**config.mk**
```make
export PLATFORM = ihp-sg13g2
export DESIGN_NAME = cache_metadata_assoc
export DESIGN_NICKNAME = d
export VERILOG_FILES = /design/src/rtl/cache_metadata_assoc.sv
export SDC_FILE = /design/constraint.sdc
export NUM_CORES = 1
export LEC_CHECK = 0
export ABC_AREA = 1
export BUFFER_PORTS_ARGS = -buffer_cell sg13g2_buf_1
export CAP_MARGIN = 20
export CORE_ASPECT_RATIO = 1.4
export CORE_MARGIN = 20
export CORE_UTILIZATION = 60
export CTS_BUF_LIST = sg13g2_buf_16
export CTS_CLUSTER_SIZE = 5
export DETAILED_ROUTE_END_ITERATION = 10
export HOLD_SLACK_MARGIN = 0.15
export PLACE_DENSITY = 0.84
export SETUP_SLACK_MARGIN = 0.02
export SLEW_MARGIN = 20
export SYNTH_ARGS = -nofsm -noshare
export SYNTH_HDL_FRONTEND = slang
export SYNTH_SLANG_ARGS = --single-unit
```
**constraint.sdc**
```tcl
create_clock -name clk -period 6.4 [get_ports clk]
set_input_delay 0.64 -clock clk [delete_from_list [all_inputs] [get_ports clk]]
set_output_delay 0.64 -clock clk [all_outputs]
set_load 0.05 [all_outputs]
```
**src/rtl/cache_metadata_assoc.sv**
```systemverilog
// ---------------------------------------------------------------------------
// cache_metadata_assoc
//   Tag/valid/dirty/LRU metadata for a set-associative cache, plus a flush
//   walker that visits every entry and offers dirty lines for writeback.
//
// Ports
//   clk, reset_n           : clock, asynchronous active-low reset
//   set, tag               : access address (set index, tag)
//   lookup                 : access strobe; a hit makes the hit way MRU
//   install                : write tag into victim_way (valid=1, dirty=0)
//   invalidate_sel         : clear valid of the hit way (beats install)
//   set_dirty_sel          : mark the hit way dirty
//   clear_dirty_sel        : mark the hit way clean (beats set_dirty_sel)
//   hit, hit_way           : lookup result (combinational)
//   victim_way             : replacement choice for set (combinational)
//   victim_valid_dirty     : victim entry needs writeback before reuse
//   victim_tag             : tag currently held by the victim entry
//   flush_req              : start a walk over all entries
//   flush_invalidate       : captured with flush_req; walk clears valid bits
//   flush_busy             : walker active, access port ignored
//   flush_valid/flush_ready: writeback offer handshake
//   flush_set/way/tag      : offered entry (zero when nothing is offered)
//   flush_done             : one-cycle pulse at end of walk
// ---------------------------------------------------------------------------
module cache_metadata_assoc #(
    parameter int NUM_SETS  = 4,
    parameter int SET_SIZE  = 2,
    parameter int TAG_SIZE  = 30,
    parameter int NUM_WAYS  = 2,
    parameter int WAY_SIZE  = 1,
    parameter int READ_ONLY = 0
) (
    input  logic                clk,
    input  logic                reset_n,
    input  logic [SET_SIZE-1:0] set,
    input  logic [TAG_SIZE-1:0] tag,
    input  logic                lookup,
    input  logic                install,
    input  logic                invalidate_sel,
    input  logic                set_dirty_sel,
    input  logic                clear_dirty_sel,
    output logic                hit,
    output logic [WAY_SIZE-1:0] hit_way,
    output logic [WAY_SIZE-1:0] victim_way,
    output logic                victim_valid_dirty,
    output logic [TAG_SIZE-1:0] victim_tag,
    input  logic                flush_req,
    input  logic                flush_invalidate,
    output logic                flush_busy,
    output logic                flush_valid,
    input  logic                flush_ready,
    output logic [SET_SIZE-1:0] flush_set,
    output logic [WAY_SIZE-1:0] flush_way,
    output logic [TAG_SIZE-1:0] flush_tag,
    output logic                flush_done
);

    typedef enum logic [1:0] {IDLE, SCAN, OFFER, DONE} flush_state_e;

    logic [TAG_SIZE-1:0] tag_q   [NUM_SETS][NUM_WAYS];
    logic [WAY_SIZE-1:0] age_q   [NUM_SETS][NUM_WAYS];
    logic [NUM_WAYS-1:0] valid_q [NUM_SETS];
    logic [NUM_WAYS-1:0] dirty_q [NUM_SETS];

    flush_state_e        state_q, state_d;
    logic [SET_SIZE-1:0] idx_set_q;
    logic [WAY_SIZE-1:0] idx_way_q;
    logic                flush_inv_q;

    logic [NUM_WAYS-1:0] match;
    logic                victim_found;
    logic                entry_vd, idx_last, advance, fl_accept;
    logic                do_inval, do_install, do_touch, do_set_dirty, do_clear_dirty;
    logic [WAY_SIZE-1:0] touch_way;

    // ---------------- lookup / victim selection ----------------
    // NOTE: every always_comb output gets a default before any branch so no latch is inferred.
    always_comb begin
        match = '0;
        for (int w = 0; w < NUM_WAYS; w++)
            match[w] = valid_q[set][w] && (tag_q[set][w] == tag);
    end

    // The access port is blind while the walker owns the array.
    assign hit = (|match) && !flush_busy;

    always_comb begin
        hit_way = '0;
        if (hit)
            for (int w = 0; w < NUM_WAYS; w++)
                if (match[w]) hit_way = WAY_SIZE'(w);
    end

    // Prefer the lowest free way; only evict the LRU way when the set is full.
    always_comb begin
        victim_way   = '0;
        victim_found = 1'b0;
        for (int w = 0; w < NUM_WAYS; w++)
            if (!valid_q[set][w] && !victim_found) begin
                victim_way   = WAY_SIZE'(w);
                victim_found = 1'b1;
            end
        if (!victim_found)
            for (int w = 0; w < NUM_WAYS; w++)
                if (age_q[set][w] == WAY_SIZE'(NUM_WAYS - 1)) victim_way = WAY_SIZE'(w);
    end

    assign victim_valid_dirty = valid_q[set][victim_way] & dirty_q[set][victim_way];
    assign victim_tag         = tag_q[set][victim_way];

    // ---------------- access-side update enables ----------------
    assign do_inval       = invalidate_sel & hit;
    assign do_install     = install & !flush_busy & !do_inval;
    assign do_touch       = do_install | (lookup & hit);
    assign touch_way      = do_install ? victim_way : hit_way;
    assign do_set_dirty   = set_dirty_sel & hit & !clear_dirty_sel;
    assign do_clear_dirty = clear_dirty_sel & hit;

    // ---------------- flush walker ----------------
    assign entry_vd  = valid_q[idx_set_q][idx_way_q] & dirty_q[idx_set_q][idx_way_q];
    assign idx_last  = (idx_set_q == SET_SIZE'(NUM_SETS - 1)) && (idx_way_q == WAY_SIZE'(NUM_WAYS - 1));
    assign fl_accept = (state_q == OFFER) && flush_ready;

    always_comb begin
        state_d = state_q;
        advance = 1'b0;
        case (state_q)
            IDLE:  if (flush_req) state_d = SCAN;
            SCAN:  if (entry_vd) state_d = OFFER; else advance = 1'b1;
            OFFER: if (flush_ready) advance = 1'b1;
            DONE:  state_d = IDLE;
            default: state_d = IDLE;
        endcase
        if (advance) state_d = idx_last ? DONE : SCAN;
    end

    assign flush_busy  = (state_q != IDLE);
    assign flush_valid = (READ_ONLY == 0) && (state_q == OFFER);
    assign flush_done  = (state_q == DONE);
    assign flush_set   = flush_valid ? idx_set_q : '0;
    assign flush_way   = flush_valid ? idx_way_q : '0;
    assign flush_tag   = flush_valid ? tag_q[idx_set_q][idx_way_q] : '0;

    // ---------------- state: FSM, index, valid, LRU ages ----------------
    // NOTE: sequential state uses non-blocking assignments so every read in this block sees pre-edge values.
    always_ff @(posedge clk or negedge reset_n) begin
        if (!reset_n) begin
            state_q     <= IDLE;
            idx_set_q   <= '0;
            idx_way_q   <= '0;
            flush_inv_q <= 1'b0;
            for (int s = 0; s < NUM_SETS; s++) begin
                valid_q[s] <= '0;
                for (int w = 0; w < NUM_WAYS; w++) age_q[s][w] <= WAY_SIZE'(w);
            end
        end else begin
            state_q <= state_d;
            if (state_q == IDLE && flush_req) begin
                idx_set_q   <= '0;
                idx_way_q   <= '0;
                flush_inv_q <= flush_invalidate;
            end else if (advance) begin
                // Way-first order; the set index wraps to 0 after the last entry.
                if (idx_way_q == WAY_SIZE'(NUM_WAYS - 1)) begin
                    idx_way_q <= '0;
                    idx_set_q <= idx_set_q + SET_SIZE'(1);
                end else begin
                    idx_way_q <= idx_way_q + WAY_SIZE'(1);
                end
            end

            if (do_inval)   valid_q[set][hit_way]    <= 1'b0;
            if (do_install) valid_q[set][victim_way] <= 1'b1;
            if (advance && flush_inv_q) valid_q[idx_set_q][idx_way_q] <= 1'b0;

            // Ages younger than the touched way grow by one; the touched way becomes MRU.
            if (do_touch) begin
                for (int v = 0; v < NUM_WAYS; v++)
                    if (age_q[set][v] < age_q[set][touch_way])
                        age_q[set][v] <= age_q[set][v] + WAY_SIZE'(1);
                age_q[set][touch_way] <= '0;
            end
        end
    end

    // NOTE: the tag array has no reset; valid bits qualify every tag, so clearing it buys nothing.
    always_ff @(posedge clk) begin
        if (do_install) tag_q[set][victim_way] <= tag;
    end

    // ---------------- dirty bits ----------------
    generate
        if (READ_ONLY != 0) begin : g_no_dirty
            always_comb
                for (int s = 0; s < NUM_SETS; s++) dirty_q[s] = '0;
        end else begin : g_dirty
            always_ff @(posedge clk or negedge reset_n) begin
                if (!reset_n) begin
                    for (int s = 0; s < NUM_SETS; s++) dirty_q[s] <= '0;
                end else begin
                    if (do_set_dirty)   dirty_q[set][hit_way]    <= 1'b1;
                    if (do_clear_dirty) dirty_q[set][hit_way]    <= 1'b0;
                    if (do_install)     dirty_q[set][victim_way] <= 1'b0;
                    if (fl_accept)      dirty_q[idx_set_q][idx_way_q] <= 1'b0;
                end
            end
        end
    endgenerate

endmodule

```
After elaboration in Yosys (flattened, before gate mapping). Memory sizes are Yosys's and may differ from the RTL's. Index checks and enable logic that the tools add are counted.

Register bits after elaboration: 30. RAM bits: 240. Input bits: 42. Word-level logic and storage cells: 199. Memories: 1.

Add/subtract/negate cells: 4. Magnitude comparators: 17. Equal/unequal tests: 8. Mux-type cells: 95. Bitwise gates (word level): 27. Reduce and logical (&&, ||, !) cells: 27.

Memories: tag_q (words 4, bits a word 60, rd ports 2, clocked after Yosys merged registers in 0, wr ports 1, line 60) `logic [TAG_SIZE-1:0] tag_q [NUM_SETS][NUM_WAYS];`.

Operators with widths (count): 2-to-1 mux 30 bit (8); 2-to-1 mux 8 bit (11); equality test 30 bit (2); 2-to-1 mux 60 bit (1); bitwise AND 8 bit (6); 2-to-1 mux 2 bit (23); 2-to-1 mux 1 bit (32); inverter 8 bit (4); demux 30 bit (select 1 bit) (1); demux 2 bit (select 2 bit) (6); binary-select mux 2 bit (select 2 bit) (5); bitwise mux 8 bit (2); bitwise OR 8 bit (2); logical AND 1 bit (15); bitwise AND 1 bit (9); equality test 2 bit (second input constant) (3); >= comparator 2 bit (second input constant) (3); >= comparator 3 bit (second input constant) (2); less-than comparator 1 x 2 -> 1 bit (second input constant) (3); less-than comparator 3 x 1 -> 1 bit (second input constant) (2); != test 3 bit (second input constant) (2); inverter 1 -> 2 bit (3); inverter 2 -> 3 bit (2); one-hot mux 2 bit (3 select lines) (1); other kinds (16) (30).

Longest topological paths before layout. Gate-level depths: netlist of the first run.

Word-level depth: 22. Depth in mapped cells: 27.

Worst setup path before layout of the first run. OpenSTA, ideal clock, no wires.

Kind: input -> output. From: in set[1]. To: out victim_tag[0]. Data arrival time: 1.982 ns. Required time: 5.760 ns. Setup slack: 3.778 ns. Stages on the path: 14. Cells stage by stage: buf_16 > inv_8 > nand2_2 > buf_8 > buf_4 > nor2_1 > nor3_1 > o21ai_1 > buf_1 > nand2b_1 > nand2_1 > buf_2 > buf_1 > o21ai_1.

Word-level cells in the longest chain between the ends: 14.

RTL lines: start: declaration (line 35) `input logic [SET_SIZE-1:0] set,`; inverter 2 -> 3 bit (not written as such) (line 99, 105); binary-select mux 2 bit (select 2 bit) (line 99) `if (!valid_q[set][w] && !victim_found) begin`; 2-to-1 mux 2 bit (not written as such) (2 in a row) (line 99); logical NOT 1 bit (line 99); logical AND 1 bit (line 99); 2-to-1 mux 1 bit (line 99); 2-to-1 mux 1 bit (2 in a row) (line 105) `if (age_q[set][w] == WAY_SIZE'(NUM_WAYS - 1)) victim_way = WAY_SIZE'(w);`; 2-to-1 mux 1 bit (line 103) `if (!victim_found)`; inverter 1 -> 2 bit (not written as such) (line 109) `assign victim_tag = tag_q[set][victim_way];`; 2-to-1 mux 30 bit (not written as such) * (3 in a row) (line 109); end: declaration (line 46) `output logic [TAG_SIZE-1:0] victim_tag,`.

Mark *: on every way between the ends. The rest lies on a longest branch, timed or not. The select of a mux whose other input is x is not followed.

Worst setup path in the final report of the first run.
From: in set[1]. To: out victim_tag[15].

The elaborated chain is that of the path after synthesis.

==> results.sh, run 1 <==
export IMPL_outcome="finished clean"
export IMPL_crit_path_frequent_cell="buf_1"
export IMPL_timing_final_crit_share_pct=66.5
export IMPL_critical_path_top_delay_family="buffers and inverters"
export IMPL_synthCells=2499
export IMPL_via_per_inst=6.53
export IMPL_grt_pass1_vias=17600
export IMPL_setup_worst_path_end_class="output pin"
export IMPL_ys_warn_count=1
export IMPL_synth_compound_area_share_pct=8.40
export IMPL_clkTransAtPathRegs_ns=0.02
export IMPL_timing_hold_ws_ns=0.286
export IMPL_crit_chain="buf_1 -> buf_1 -> inv_8 -> buf_1 -> nand2_1 -> buf_1 -> o21ai_1 -> nand2b_1 -> nand2_1 -> buf_1 -> buf_1 -> buf_1 -> o21ai_1 -> buf_1"
export IMPL_drt_initial_drc_count=2148
export IMPL_period_minus_slack_ns=4.26
export IMPL_yosys_area_share_xor_xnor_pct=0.831
export IMPL_slowest_delay_ns=0.35
export IMPL_r2r_cells=18
export IMPL_utilization_pct=69.6
export IMPL_clockRootBuffer="buf_16"
export IMPL_synth_simple_gate_area_share_pct=40.9
export IMPL_cts_tree="built"
export IMPL_vias=19200
export IMPL_drt_pass1_iterations=5
export IMPL_antenna_found_initial=0
export IMPL_drv_cap=0
export IMPL_place_inst=2881
export IMPL_drc_errors=0
export IMPL_ff2ff_setup_slack_ns=3.49
export IMPL_setup_viol=0
export IMPL_io_buffers=111
export IMPL_ant_nets=0
export IMPL_drv_slew=0
export IMPL_cts_buffers=63
export IMPL_worstPathArrival_ns=3.62
export IMPL_relSlewSlack_pct=79.0
export IMPL_p_total_uw=7910
export IMPL_timing_rr_start="state_q[0]"
export IMPL_critPathBufInv=9
export IMPL_dieHeight_um=318
export IMPL_synth_comb_area_leader="simple AND/OR/NAND/NOR gates"
export IMPL_grt_start_max_net_pins=9
export IMPL_fin_nets=2988
export IMPL_cp_required_ns=5.76
export IMPL_cp_slowest_cell="o21ai_1"
export IMPL_cts_buffer_depth=3
export IMPL_ir_drop_uv=5330
export IMPL_dp_hpwl_mm=71.7
export IMPL_instances_no_fill=2946
export IMPL_synthMuxAreaShare_pct=0.0547
export IMPL_synth_ff_type="dfrbpq_1"
export IMPL_cts_sinks=270
export IMPL_regToRegEndpoint="tag_q[1][3]"
export IMPL_wl_per_cell_um=30.8
export IMPL_leakagePower_uw=1.25
export IMPL_rsz0062_at_grt="false"
export IMPL_antenna_cells=0
export IMPL_final_common_cell="nand2_1"
export IMPL_row_count=72
export IMPL_yosysSeqAreaShare_pct=39.9
export IMPL_start_util_pct=61.5
export IMPL_hp_start="age_q[5]"
export IMPL_cts_resized=0
export IMPL_yosysUniqueCellTypes=31
export IMPL_clock_latency_ns=0.29
export IMPL_n_fill_cell=2662
export IMPL_worstSetupPathType="in2out"
export IMPL_synthToLayoutAreaGrowth_pct=13.2
export IMPL_hold_buffers=0
export IMPL_drive_above_1_share_pct=12.6
export IMPL_hold_viol=0
export IMPL_die_area_um2=76000
export IMPL_grt_pass1_wl_mm=135
export IMPL_skew_ns=0.0139
export IMPL_hp_class="reg2reg"
export IMPL_fanout_violations=0
export IMPL_htree_levels=3
export IMPL_die_w_um=239
export IMPL_cellPowerDensity_nw_per_um2=210
export IMPL_start_kind="primary input"
export IMPL_syn_cell_area_um2=33200
export IMPL_syn_area_per_cell_um2=13.3
export IMPL_track_usage_pct=15.5
export IMPL_crit_fanout=8
export IMPL_routed_wl_mm=90.7
export IMPL_ys_seq_elements=270
export IMPL_tightest_slew_ns=0.527
export IMPL_final_cell_mix="nand2_1, buf_1, dfrbpq_1"
export IMPL_min_to="age_q[5]"
export IMPL_fin_setup_tns_ns=0
export IMPL_core_um2=54000
export IMPL_gp_congestion=0.620
export IMPL_overflow=0
export IMPL_hold_depth=2
export IMPL_nWellTaps=0
export IMPL_cts_setup_buffers=0
export IMPL_fmax_ghz=0.235
export IMPL_ios=112
[power breakdown]
part | total [uW] | internal [uW] | switching [uW]
registers | 3700 | 3240 | 461
logic | 2120 | 697 | 1420
clock network | 2090 | 1470 | 618
total | 7910 | 5410 | 2500
[per-stage QoR]
step / cell area, um2 / worst slack (ns)
2_1_floorplan: 34900 / 3.78
3_3_place_gp: 34600 / 2.17
3_5_place_dp: 34600 / 2.07
4_1_cts: 37600 / 2.28
5_1_grt: 37600 / 2.01
6_report: 37600 / 2.14
[worst max-delay path by stage]
stage	startpoint	end	slack (ns)	depth (start not counted)
finish	set[1]	victim_tag[15]	2.14	14
global placement	set[0]	tag_q[1][3]	2.17	26
global route	set[0]	tag_q[1][29]	2.01	27
detailed placement	set[0]	tag_q[1][3]	2.07	26
floorplan	set[1]	victim_tag[0]	3.78	14
CTS	set[1]	victim_tag[15]	2.28	17
[flip-flops by register name, indices dropped and copies added, names as in the netlist]
signal / count
age_q: 8
dirty_q: 8
flush_inv_q: 1
idx_set_q: 2
idx_way_q: 1
state_q: 2
tag_q: 240
valid_q: 8
[cell usage after synthesis, types with 2 or more instances]
master    count  area (um2)
nor2_1      203        1470
buf_16        4         181
nor3_2        5        81.6
nand3b_1      3        38.1
dfrbpq_1    270       13200
buf_4        14         203
nand3_1     111        1010
nor3_1       50         454
nand2_1     860        6240
nand2_2     260        2830
nand2b_1     31         281
a21oi_2       4        58.1
xnor2_1      19         276
nor4_1        2        21.8
a21oi_1      84         762
o21ai_1      54         490
nand4_1       8        87.1
a22oi_1     136        1480
buf_2        27         245
and2_1       10        90.7
inv_1        92         501
or2_1        32         290
nor2_2       33         359
buf_1        84         610
nor2b_1      33         299
inv_8         3        54.4
buf_8        63        1490
[logic make-up after synthesis]
| kind of cell | Yosys count |
|---|---|
| AOI/OAI and AO/OA | 278 |
| muxes | 1 |
| other | 1 |
| buffers and inverters | 288 |
| xor gates and xnor gates | 19 |
| and+or+nand+nor | 1642 |
| DFF | 270 |
[worst min-delay path: stages, from the launching register on]
cell and delay [ns]:
dfrbpq_1 0.17, a21oi_1 0.04, nor2_1 0.03
[cell type report]
class,instances,area (um2),share of cell area (%)
Clock buffer,65,2950,7.85
Inverter,96,562,1.50
Multi-Input combinational cell,1940,16700,44.3
Sequential cell,270,13200,35.2
Tie cell,240,1740,4.64
Timing Repair Buffer,335,2430,6.47
[layer usage]
metal   vias up  GRT usage (%)  routed length (um)
Metal5        -              0                 410
Metal1     8831              -                   -
Metal2     8621           39.0               39500
Metal4       65           3.50               15300
Metal3     1730           21.6               35500
No activity file was read; power rests on OpenSTA's default activity.
==> run 2, diff against run 1 <==
--- a/config.mk
+++ b/config.mk
@@ -10,12 +10,12 @@
 export CAP_MARGIN = 20
 export CORE_ASPECT_RATIO = 1.4
 export CORE_MARGIN = 20
-export CORE_UTILIZATION = 60
+export CORE_UTILIZATION = 56
 export CTS_BUF_LIST = sg13g2_buf_16
 export CTS_CLUSTER_SIZE = 5
 export DETAILED_ROUTE_END_ITERATION = 10
 export HOLD_SLACK_MARGIN = 0.15
-export PLACE_DENSITY = 0.84
+export PLACE_DENSITY = 0.83
 export SETUP_SLACK_MARGIN = 0.02
 export SLEW_MARGIN = 20
 export SYNTH_ARGS = -nofsm -noshare
==> constraint.sdc (replaced) <==
create_clock -name clk -period 3.9 [get_ports clk]
set_input_delay 0.39 -clock clk [delete_from_list [all_inputs] [get_ports clk]]
set_output_delay 0.39 -clock clk [all_outputs]
set_load 0.05 [all_outputs]
==> results.sh, run 2 (synthesis gave the netlist of run 1 again) <==
export IMPL_largest_register_ffs=240
export IMPL_cts_resized=0
export IMPL_drt_pass1_iterations=5
export IMPL_design_area_um2=38300
export IMPL_overflow=0
export IMPL_swShare_pct=31.6
export IMPL_ir_drop_uv=24900
export IMPL_grt_start_max_net_pins=9
export IMPL_rsz0062_at_grt="false"
export IMPL_die_area_um2=80600
export IMPL_track_usage_pct=15.2
export IMPL_cts_setup_buffers=0
export IMPL_gp_congestion=0.590
export IMPL_hold_buffers=0
export IMPL_crit_fanout=8
export IMPL_grt_pass1_vias=17800
export IMPL_via_per_inst=6.53
export IMPL_clkTransAtPathRegs_ns=0.02
export IMPL_dpl_cell_area_um2=35400
export IMPL_timing_hold_ws_ns=0.272
export IMPL_grt_pass1_wl_mm=138
export IMPL_synthToLayoutAreaGrowth_pct=15.4
export IMPL_drc_errors=0
export IMPL_cp_required_ns=4.06
export IMPL_power_frac_seq_pct=45.7
export IMPL_final_cell_mix="nand2_1, buf_1, dfrbpq_1"
export IMPL_clock_latency_ns=0.29
export IMPL_drive_above_1_share_pct=14.3
export IMPL_setup_viol=0
export IMPL_place_inst=2899
export IMPL_hp_class="in2reg"
export IMPL_switchingPower_uw=4230
export IMPL_n_fill_cell=2968
export IMPL_antenna_found_initial=0
export IMPL_clkPwrFrac_pct=25.7
export IMPL_worstSetupPathType="in2reg"
export IMPL_regArea_um2=13200
export IMPL_fmax_ghz=0.279
export IMPL_skew_ns=0.0115
export IMPL_hold_viol=0
export IMPL_io_buffers=111
export IMPL_top_register="tag_q"
export IMPL_period_minus_slack_ns=3.59
export IMPL_p_comb_share_pct=28.6
export IMPL_fanout_violations=0
export IMPL_core_um2=58200
export IMPL_final_common_cell="nand2_1"
export IMPL_fin_nets=3006
export IMPL_dieHeight_um=328
export IMPL_internal_power_uw=9140
export IMPL_cts_buffers=63
export IMPL_multiInputGateArea_um2=16700
export IMPL_cts_buffer_depth=3
export IMPL_cellPowerDensity_nw_per_um2=349
export IMPL_cts_sinks=270
export IMPL_dp_hpwl_mm=74.8
export IMPL_nWellTaps=0
export IMPL_fin_setup_tns_ns=0
export IMPL_drt_initial_drc_count=2011
export IMPL_htree_levels=3
export IMPL_outcome="finished clean"
export IMPL_start_util_pct=57.0
export IMPL_worstPathArrival_ns=3.75
export IMPL_drv_cap=0
export IMPL_vias=19300
export IMPL_routed_wl_mm=94.3
export IMPL_setup_worst_path_end_class="register"
export IMPL_timing_final_crit_share_pct=92.1
export IMPL_ios=112
export IMPL_row_count=75
export IMPL_clockRootBuffer="buf_16"
export IMPL_ant_nets=0
export IMPL_start_kind="primary input"
export IMPL_relSlewSlack_pct=73.5
export IMPL_cts_tree="built"
export IMPL_p_total_uw=13400
export IMPL_drv_slew=0
export IMPL_wl_per_cell_um=31.8
export IMPL_tightest_slew_ns=0.664
export IMPL_leakagePower_uw=1.49
export IMPL_antenna_cells=0
export IMPL_die_w_um=246
export IMPL_instances_no_fill=2964
[run 2: final cells by class]
class / instances / share of cell area (%)
Sequential cell: 270 / 34.5
Clock buffer: 65 / 7.70
Multi-Input combinational cell: 1940 / 43.5
Tie cell: 240 / 4.55
Timing Repair Buffer: 353 / 8.27
Inverter: 96 / 1.47
[run 2: worst max-delay path, stage by stage]
cell      delay, ns
buf_1          0.22
buf_1          0.16
nand2_2        0.18
buf_1          0.21
buf_1          0.21
nor2_1         0.09
nor3_1         0.05
o21ai_1        0.12
nand2b_1       0.16
nand2_1        0.28
inv_2          0.24
nand4_1        0.34
nor2_1         0.63
buf_1          0.28
nand2_1        0.12
nand2_1        0.05
[run 2: metrics by stage]
stage	setup slack (ns)	util [%]
floorplan	1.67	-
global placement	0.263	60.7
detailed placement	0.189	60.7
CTS	0.457	65.8
global route	0.169	65.8
finish	0.310	65.8
[run 2: final timing paths]
check,from,to,slack [ns],cells past startpoint
max in group asynchronous,reset_n,idx_set_q[0],3.01,3
hold reg to reg,age_q[5],age_q[5],0.30,2
setup / recovery,set[0],tag_q[3][20],0.31,16
min in group asynchronous,reset_n,valid_q[4],0.46,1
setup reg to reg,tag_q[2][22],tag_q[0][34],1.10,17
hold / removal,flush_ready,state_q[1],0.27,2
[run 2: metal layers]
metal   wire length [um]  up-vias  share of wire, %  track usage (%)
Metal5               504        -              0.53           0.0897
Metal4             14800       55                16             3.16
Metal3             36500     1654                39             20.6
Metal2             42500     8781                45             39.5
Metal1                 -     8857                 -                -
[run 2: power by group through the flow]
stage | clock (uW) | combinational (uW) | sequential, uW
after floorplan | 0 | 2580 | 5760
after global placement | 0 | 3590 | 6080
after detailed placement | 0 | 3710 | 6100
after CTS | 3420 | 3740 | 6090
after global routing | 3530 | 4080 | 6180
final | 3440 | 3820 | 6110
